**config.mk**
```make
export PLATFORM = ihp-sg13g2
export DESIGN_NAME = mod_sub_serial
export DESIGN_NICKNAME = d
export VERILOG_FILES = /design/src/rtl/ecc_pkg.sv /design/src/rtl/limb_addsub.sv /design/src/rtl/mod_sub_serial.sv
export SDC_FILE = /design/constraint.sdc
export NUM_CORES = 2
export LEC_CHECK = 0
export ABC_AREA = 1
export BUFFER_PORTS_ARGS = -buffer_cell sg13g2_buf_4
export CAP_MARGIN = 20
export CORE_ASPECT_RATIO = 0.75
export CORE_MARGIN = 22
export CORE_UTILIZATION = 55
export DETAILED_ROUTE_END_ITERATION = 12
export GPL_TIMING_DRIVEN = 0
export PLACE_DENSITY = 0.8
export SYNTH_ARGS = -nofsm -noshare
export SYNTH_HDL_FRONTEND = slang
export SYNTH_HIERARCHICAL = 1
export SYNTH_SLANG_ARGS = --single-unit
```
**constraint.sdc**
```tcl
create_clock -name clk -period 39.1 [get_ports clk]
set_input_delay 1.955 -clock clk [delete_from_list [all_inputs] [get_ports clk]]
set_output_delay 1.955 -clock clk [all_outputs]
set_load 0.05 [all_outputs]
```
**src/rtl/ecc_pkg.sv**
```systemverilog
// ecc_pkg: secp256k1 field constants and the controller state encoding shared by the field units.
package ecc_pkg;
    localparam int FIELD_W = 256;
    localparam logic [FIELD_W-1:0] P_CONST =
        256'hFFFFFFFFFFFFFFFFFFFFFFFFFFFFFFFFFFFFFFFFFFFFFFFFFFFFFFFEFFFFFC2F;
    typedef enum logic [1:0] {IDLE, SUB, FIX, DONE} ecc_state_t;
endpackage

```
**src/rtl/limb_addsub.sv**
```systemverilog
// limb_addsub: one W-bit adder/subtractor; o_cout is the carry (add) or borrow (sub) out.
module limb_addsub #(
    parameter int W = 32
) (
    input  logic [W-1:0] i_a,
    input  logic [W-1:0] i_b,
    input  logic         i_sub,
    input  logic         i_cin,
    output logic [W-1:0] o_y,
    output logic         o_cout
);
    logic [W:0] w_a, w_b, w_c;
    assign w_a = {1'b0, i_a};
    assign w_b = {1'b0, i_b};
    assign w_c = (W+1)'(i_cin);
    assign {o_cout, o_y} = i_sub ? w_a - w_b - w_c : w_a + w_b + w_c;
endmodule

```
**src/rtl/mod_sub_serial.sv**
```systemverilog
// mod_sub_serial: limb-serial R = (A - B) mod p; subtract pass, then an add-p pass only on final borrow.
module mod_sub_serial
    import ecc_pkg::*;
#(
    parameter int                 LIMB_W  = 32,
    parameter logic [FIELD_W-1:0] P_CONST = ecc_pkg::P_CONST
) (
    input  logic               clk,
    input  logic               rst,
    input  logic               start,
    input  logic [FIELD_W-1:0] A,
    input  logic [FIELD_W-1:0] B,
    output logic               busy,
    output logic               done,
    output logic [FIELD_W-1:0] R
);
    localparam int N_LIMBS = FIELD_W / LIMB_W;
    localparam int IDX_W   = N_LIMBS > 1 ? $clog2(N_LIMBS) : 1;

    ecc_state_t         r_state, w_next;
    logic [FIELD_W-1:0] r_a, r_b, r_r;
    logic [IDX_W-1:0]   r_idx;
    logic               r_cb;
    logic [LIMB_W-1:0]  w_op_a, w_op_b, w_y;
    logic               w_cout, w_last, w_fix;

    assign w_fix  = r_state == FIX;
    assign w_last = r_idx == IDX_W'(N_LIMBS - 1);
    // FIX reuses the same limb unit on the partial result and the prime
    assign w_op_a = w_fix ? r_r[r_idx*LIMB_W +: LIMB_W] : r_a[r_idx*LIMB_W +: LIMB_W];
    assign w_op_b = w_fix ? P_CONST[r_idx*LIMB_W +: LIMB_W] : r_b[r_idx*LIMB_W +: LIMB_W];

    limb_addsub #(.W(LIMB_W)) u_limb (
        .i_a   (w_op_a),
        .i_b   (w_op_b),
        .i_sub (!w_fix),
        .i_cin (r_cb),
        .o_y   (w_y),
        .o_cout(w_cout)
    );

    always_comb begin
        w_next = r_state;
        case (r_state)
            IDLE:    w_next = start ? SUB : IDLE;
            SUB:     w_next = w_last ? (w_cout ? FIX : DONE) : SUB;
            FIX:     w_next = w_last ? DONE : FIX;
            default: w_next = IDLE;
        endcase
    end

    always_ff @(posedge clk or posedge rst) begin
        if (rst) begin
            r_state <= IDLE;
            r_a     <= '0;
            r_b     <= '0;
            r_r     <= '0;
            r_idx   <= '0;
            r_cb    <= 1'b0;
        end else begin
            r_state <= w_next;
            if (r_state == IDLE && start) begin
                r_a   <= A;
                r_b   <= B;
                r_idx <= '0;
                r_cb  <= 1'b0;
            end else if (r_state == SUB || w_fix) begin
                r_r[r_idx*LIMB_W +: LIMB_W] <= w_y;
                r_idx <= w_last ? '0 : r_idx + 1'b1;
                r_cb  <= w_last ? 1'b0 : w_cout;
            end
        end
    end

    assign busy = r_state == SUB || w_fix;
    assign done = r_state == DONE;
    assign R    = r_r;
endmodule

```
Yosys cells after proc, flatten, opt, wreduce, memory -nomap -nowiden:

Index checks and enable logic that the tools add are counted.

* flip-flop bits (word level): 774
* input bits: 515
* output and inout bits: 258
* logic and storage cells: 43

* add/subtract/negate cells: 6
* eq/ne operators: 4
* shifts and indexed selects: 6
* multiplexer cells: 15
* bitwise operators: 1
* reduce and logical (&&, ||, !) cells: 5

Operators with widths (count)
* 256-bit by 9-bit variable part select with 32-bit output: 3
* 256-bit bitwise mux: 1
* 32-bit by 34-bit variable shift with 256-bit output (first input constant): 1
* 256-bit by 9-bit variable part select with 32-bit output (first input constant): 1
* 32-bit by 34-bit variable part select with 256-bit output: 1
* 32-bit two-way mux: 2
* 8-bit negator with 34-bit output: 1
* 32-bit by 32-bit adder with 33-bit output: 1
* 33-bit by 1-bit adder with 33-bit output: 1
* 33-bit two-way mux: 1
* 32-bit by 32-bit subtractor with 33-bit output: 1
* 33-bit by 1-bit subtractor with 33-bit output: 1
* 3-bit two-way mux: 3
* 1-bit two-way mux: 6
* 2-bit case mux with 3 select lines: 1
* 2-bit == test (second input constant): 2
* 3-bit by 1-bit adder with 3-bit output (second input constant): 1
* 3-bit == test (second input constant): 1
* 2-bit by 1-bit == test with 1-bit output (second input constant): 1
* 2-bit logical NOT: 1
* 2-bit two-way mux: 1
* 2-bit AND reduction: 1
* 2-bit nonzero test: 1
* 1-bit logical AND: 1
* other kinds (2): 2

Depth between registers and ports, before layout:

* depth after elaboration: 8
* gate-level depth with buffers: 72
* depth with buffers taken out: 69

By module:

The synthesis kept the hierarchy.

By module, submodules not included
* mod_sub_serial: instances 1, cells an instance 3591, area each 66997.4 um2, sequential area each 37917.3 um2
* limb_addsub: instances 1, cells an instance 553, area each 4938.8 um2, sequential area each 0.0 um2

Worst setup path before layout:

Ideal clock, no wire load.

* path kind: reg2reg
* start: reg r_idx[1]
* end: reg r_state[0]
* setup time: 0.119 ns
* arrival time: 4.217 ns
* required time: 38.981 ns
* slack: 34.764 ns
* cell stages (with the launch flop): 71
* buffers on the path: 4
* clock period less this slack: 4.336 ns
* path through: dfrbpq_1 inv_1 buf_8 nor2_1 buf_4 buf_8 buf_4 nand2_1 nor2b_1 nand2_1 nand3_1 nand2_1 xor2_1 nand2_2 nand2_2 nand2_1 nand2_1 nand2_2 [35 not listed] nand2_1 nand2_2 nand2_2 nand2_1 nand2_2 nand2_2 nand2_2 nand2_1 nand2_1 nand2_2 nand2_2 nand2_2 nand3_1 nand2_1 nand3_1 a21oi_1 nand3_1 a21o_1

* longest elaborated chain between the ends: 8
* elaborated cells on any way between the ends: 16
* classes of those cells: add/sub (4); eq/ne (1); shift (4); mux (7)

RTL lines
* from (decl): line mod_sub_serial.sv:22 `logic [IDX_W-1:0] r_idx;`
* from (signal assigned): line mod_sub_serial.sv:69 `r_idx <= w_last ? '0 : r_idx + 1'b1;`
* 256-bit by 9-bit variable part select with 32-bit output: line mod_sub_serial.sv:30 `assign w_op_a = w_fix ? r_r[r_idx*LIMB_W +: LIMB_W] : r_a[r_idx*LIMB_W +: LIMB_W];`
* 32-bit two-way mux *: line mod_sub_serial.sv:30
* net w_op_a[1]: line mod_sub_serial.sv:24 `logic [LIMB_W-1:0] w_op_a, w_op_b, w_y;`
* 32-bit by 32-bit subtractor with 33-bit output or 32-bit by 32-bit adder with 33-bit output (tied branches): line limb_addsub.sv:16 `assign {o_cout, o_y} = i_sub ? w_a - w_b - w_c : w_a + w_b + w_c;`
* 33-bit by 1-bit subtractor with 33-bit output or 33-bit by 1-bit adder with 33-bit output (tied branches): line limb_addsub.sv:16
* 33-bit two-way mux *: line limb_addsub.sv:16
* net w_cout: line mod_sub_serial.sv:25 `logic w_cout, w_last, w_fix;`
* 1-bit two-way mux *: line mod_sub_serial.sv:46 `SUB: w_next = w_last ? (w_cout ? FIX : DONE) : SUB;`
* 2-bit two-way mux *: line mod_sub_serial.sv:46
* 2-bit case mux with 3 select lines *: line mod_sub_serial.sv:44 `case (r_state)`
* net w_next[0]: line mod_sub_serial.sv:20 `ecc_state_t r_state, w_next;`
* to (signal assigned): line mod_sub_serial.sv:61 `r_state <= w_next;`
* to (decl): line mod_sub_serial.sv:20

Mark *: on every way through the listed nets, which the timed path passes. The rest lies on a longest branch.
A chain may end at the register's enable or synchronous reset.

Worst setup path after layout:

* start: reg r_idx[1]
* end: reg r_r[94] (netlist: R[94])

* longest elaborated chain between the ends: 7
* elaborated cells on any way between the ends: 15
* classes of those cells: add/sub (5); shift (6); mux (4)

RTL lines
* 256-bit by 9-bit variable part select with 32-bit output: line mod_sub_serial.sv:30
* 32-bit two-way mux *: line mod_sub_serial.sv:30
* net w_op_a[1]: line mod_sub_serial.sv:24
* 32-bit by 32-bit subtractor with 33-bit output or 32-bit by 32-bit adder with 33-bit output (tied branches): line limb_addsub.sv:16
* 33-bit by 1-bit subtractor with 33-bit output or 33-bit by 1-bit adder with 33-bit output (tied branches): line limb_addsub.sv:16
* 33-bit two-way mux *: line limb_addsub.sv:16
* net w_y[30]: line mod_sub_serial.sv:24
* 32-bit by 34-bit variable part select with 256-bit output *: line mod_sub_serial.sv:68 `r_r[r_idx*LIMB_W +: LIMB_W] <= w_y;`
* 256-bit bitwise mux *: line mod_sub_serial.sv:68
* to (signal, indexed assignment): line mod_sub_serial.sv:68
* to (decl): line mod_sub_serial.sv:21 `logic [FIELD_W-1:0] r_a, r_b, r_r;`

Marks and branches as above.

==> out/qor.log <==
[run_status] status finished, violations left
[run_status] violations in the final reports fanout limit
[synthesis] post-synthesis sequential area ratio 52.71%
[hold_path] origin of the worst min-delay path r_a[213]$_DFFE_PP0P_
[critical_path] max incr delay on CP 0.42 ns
[cts] number of sinks on the clock net 774
[timing] Slew @ Worst Pin 0.5656 ns
[timing] max-fanout violation count 1
[route] number of nets with antenna violations after routing 0
[cts] total of hold buffers inserted after clock tree synthesis 0
[route] Starting DRT DRC Count 4097
[cts] clock tree from TritonCTS done
[synthesis] gate count after technology mapping 4144
[run] max-cap check violation count 0
[cells_and_area] most common cell after layout, fill and taps aside sg13g2_nand2_1
[placement] Placed Instance Area 0.08592 sq mm
[timing] final number of max-transition violations 0
[critical_path] most common cell type on the critical path sg13g2_nand2_2
[die] height of the chip 357.2 microns
[grt] wire length of the first global-routing pass 365200 microns
[synthesis] Yosys reg bits 774
[critical_path] endpoint type of the worst setup path flip-flop
[critical_path] top fanout value on the critical path 8
[placement] final weighted congestion in routability-driven placement 0.6144
[synthesis] net count after synthesis 4659
[synthesis] cell area after synthesis 0.07194 sq mm
[cells_and_area] Total Nets Final 5930
[synthesis] warnings from Yosys 4
[synthesis] flip-flop cell with the highest count after synthesis sg13g2_dfrbpq_1
[synthesis] Synth Area per Inst 17.36 sq um
[grt] residual overflow from global routing 0
[critical_path] startpoint of the worst-slack reg-to-reg timing path r_idx[1]$_DFFE_PP0P_
[grt] number of antenna violations at the first check in global routing 0
[route] vias per std cell 7.235
[grt] via count of the first global-routing pass 37280
[hold_path] number of cells traversed by the worst hold path 2
[cells_and_area] Ant. Diodes 0
[timing] accumulated negative setup slack 0 ns
[cts] clock insertion delay at the later pin of the skew report 0.36 ns
[die] floorplan die area 0.1649 sq mm
[die] number of tap cells added at floorplan 0
[critical_path] kind of launch point of the worst setup path flip-flop
[route] Via Count 39280
[timing] minimum clock period 7.331 ns
[cts] number of buffers inserted to repair setup after CTS 0
[critical_path] slowest stage cell, crit path sg13g2_buf_1
[cts] CTS Root Cell sg13g2_buf_16
[cts] clock buffer depth 3
[route] DRT Pass-1 Iters 6
[timing] highest clock rate 0.1364 GHz
[cells_and_area] final non-filler cell area 0.09178 sq mm
[timing] RSZ-0062 raised after global routing false
[cells_and_area] fraction of layout instances using a drive strength above 1 23.47%
[timing] worst setup margin 31.77 ns
[die] total core area 0.1293 sq mm
[critical_path] destination of the worst register-to-register timing path R[94]$_DFFE_PP0P_
[die] I/O Pins 773
[critical_path] required time at the worst-slack endpoint 39.32 ns
[route] post-detailed-route wirelength per cell 50.78 microns
[hold_path] sink of the worst hold path r_a[213]$_DFFE_PP0P_
[critical_path] Crit Path Category reg2reg
[critical_path] FF-to-FF setup slack 31.77 ns
[die] initial core utilization 55.64%
[cts] H-Tree Level Count 4
[route] routed wire length 275700 microns
[cts] register clock-pin slew on the reported worst setup and hold paths 0.03 ns
[timing] worst slew slack as a fraction of its limit 77.44%
[die] width of the die 461.6 microns
[timing] count of endpoints failing hold in the final timing report 0
[timing] period utilisation layout 18.75%
[cts] cts bufs inserted 114
[critical_path] worst setup path startpoint r_idx[1]$_DFFE_PP0P_
[route] total DRC errors in the routed layout 0
[placement] count of input and output buffers 772
[placement] Setup Slack @ Placement 32.23 ns
[grt] GRT Total Usage 20.88%
[synthesis] Cell variety after synth 30
[grt] largest net degree at the start of global routing 17
[cts] CTS-repair resized insts 0
[critical_path] Critical Path AT 7.55 ns
[die] Site Rows 82
[placement] dpl hpwl 227700 microns
[hold_path] class of the tightest hold or removal check reg2reg
[cells_and_area] commonest non-fill, non-tap cells in the layout 915 x sg13g2_nand2_1, 819 x sg13g2_buf_4, 774 x sg13g2_dfrbpq_1, 459 x sg13g2_mux2_1, 434 x sg13g2_buf_1
[critical_path] cells on worst reg2reg path 71
[timing] post-route clock skew 0.01363 ns
[cells_and_area] area added between synthesis and finish 27.59%
[timing] total setup violations reported at the end of the flow 0
final cells by class:
| class | instances | area [sq um] |
|---|---|---|
| Buffer | 262 | 3600 |
| Clock buffer | 129 | 5851 |
| Clock inverter | 1 | 7.258 |
| Fill cell | 5637 | 37510 |
| Inverter | 189 | 1078 |
| Multi-Input combinational cell | 2919 | 29340 |
| Sequential cell | 774 | 37920 |
| Timing Repair Buffer | 1155 | 13990 |
cell families after synthesis:
family,count (synthesis),share of synthesized area (%)
compound gates,625,8.037
simple gates,1786,20.18
flops,774,52.71
buf+inv,451,6.502
xor+xnor,48,0.9685
mux,460,11.60
through the flow:
step | hold slack (ns) | std cells | utilization, %
global route | 0.3109 | 5429 | 70.99
CTS | 0.2937 | 5428 | 70.98
floorplan | 0.2692 | 4144 | -
finish | 0.2925 | 5429 | 70.99
detailed placement | 0.2850 | 5298 | 66.45
global placement | 0.2790 | 4916 | 64.31
flip-flops by register name, indices dropped and copies added (netlist names):
name	cells
r_b	256
r_idx	3
R	256
r_cb	1
r_a	256
r_state	2
worst max-delay path by stage:
stage,cells after the start,slack [ns],endpoint
4_1_cts,71,32.19,R[94]$_DFFE_PP0P_
3_3_place_gp,2,18.36,r_b[105]$_DFFE_PP0P_
2_1_floorplan,1,23.97,R[0]$_DFFE_PP0P_
3_5_place_dp,71,32.23,R[94]$_DFFE_PP0P_
6_report,71,31.77,R[94]$_DFFE_PP0P_
5_1_grt,71,31.51,R[158]$_DFFE_PP0P_
worst max-delay path: cells and delay by family (launching register included):
family / cells / cell delay, ns
AOI/OAI and AO/OA: 3 / 0.60
xor gates and xnor gates: 2 / 0.30
DFF: 1 / 0.19
and+or+nand+nor: 58 / 4.08
buffers and inverters: 8 / 1.98
cell usage after synthesis (6+ instances only):
cell / number / area, sq um
sg13g2_nand2_1: 915 / 6641
sg13g2_dfrbpq_1: 774 / 37920
sg13g2_mux2_1: 459 / 8328
sg13g2_o21ai_1: 340 / 3084
sg13g2_nand3_1: 270 / 2449
sg13g2_a21oi_1: 241 / 2186
sg13g2_nor2_1: 219 / 1589
sg13g2_nor2b_1: 177 / 1606
sg13g2_inv_1: 174 / 947.1
sg13g2_nand2_2: 125 / 1361
sg13g2_buf_2: 118 / 1070
sg13g2_nand4_1: 57 / 620.5
sg13g2_buf_1: 51 / 370.1
sg13g2_buf_4: 47 / 682.2
sg13g2_xnor2_1: 45 / 653.2
sg13g2_a22oi_1: 31 / 336.3
sg13g2_buf_8: 28 / 660.4
sg13g2_buf_16: 18 / 816.5
sg13g2_nor2_2: 11 / 119.8
sg13g2_inv_2: 9 / 65.32
sg13g2_a21o_1: 8 / 101.6
sg13g2_inv_4: 6 / 65.32
metal layers:
layer	track usage (%)	vias to the layer above	routed length, microns
Metal1	-	16990	-
Metal3	36.02	2980	130000
Metal2	43.64	18970	109000
Metal4	3.603	341	29990
Metal5	1.176	-	6670
Power is left out: the tool's default activity adds up to more than one toggle a clock period on the data nets, which glitch-free logic cannot reach.
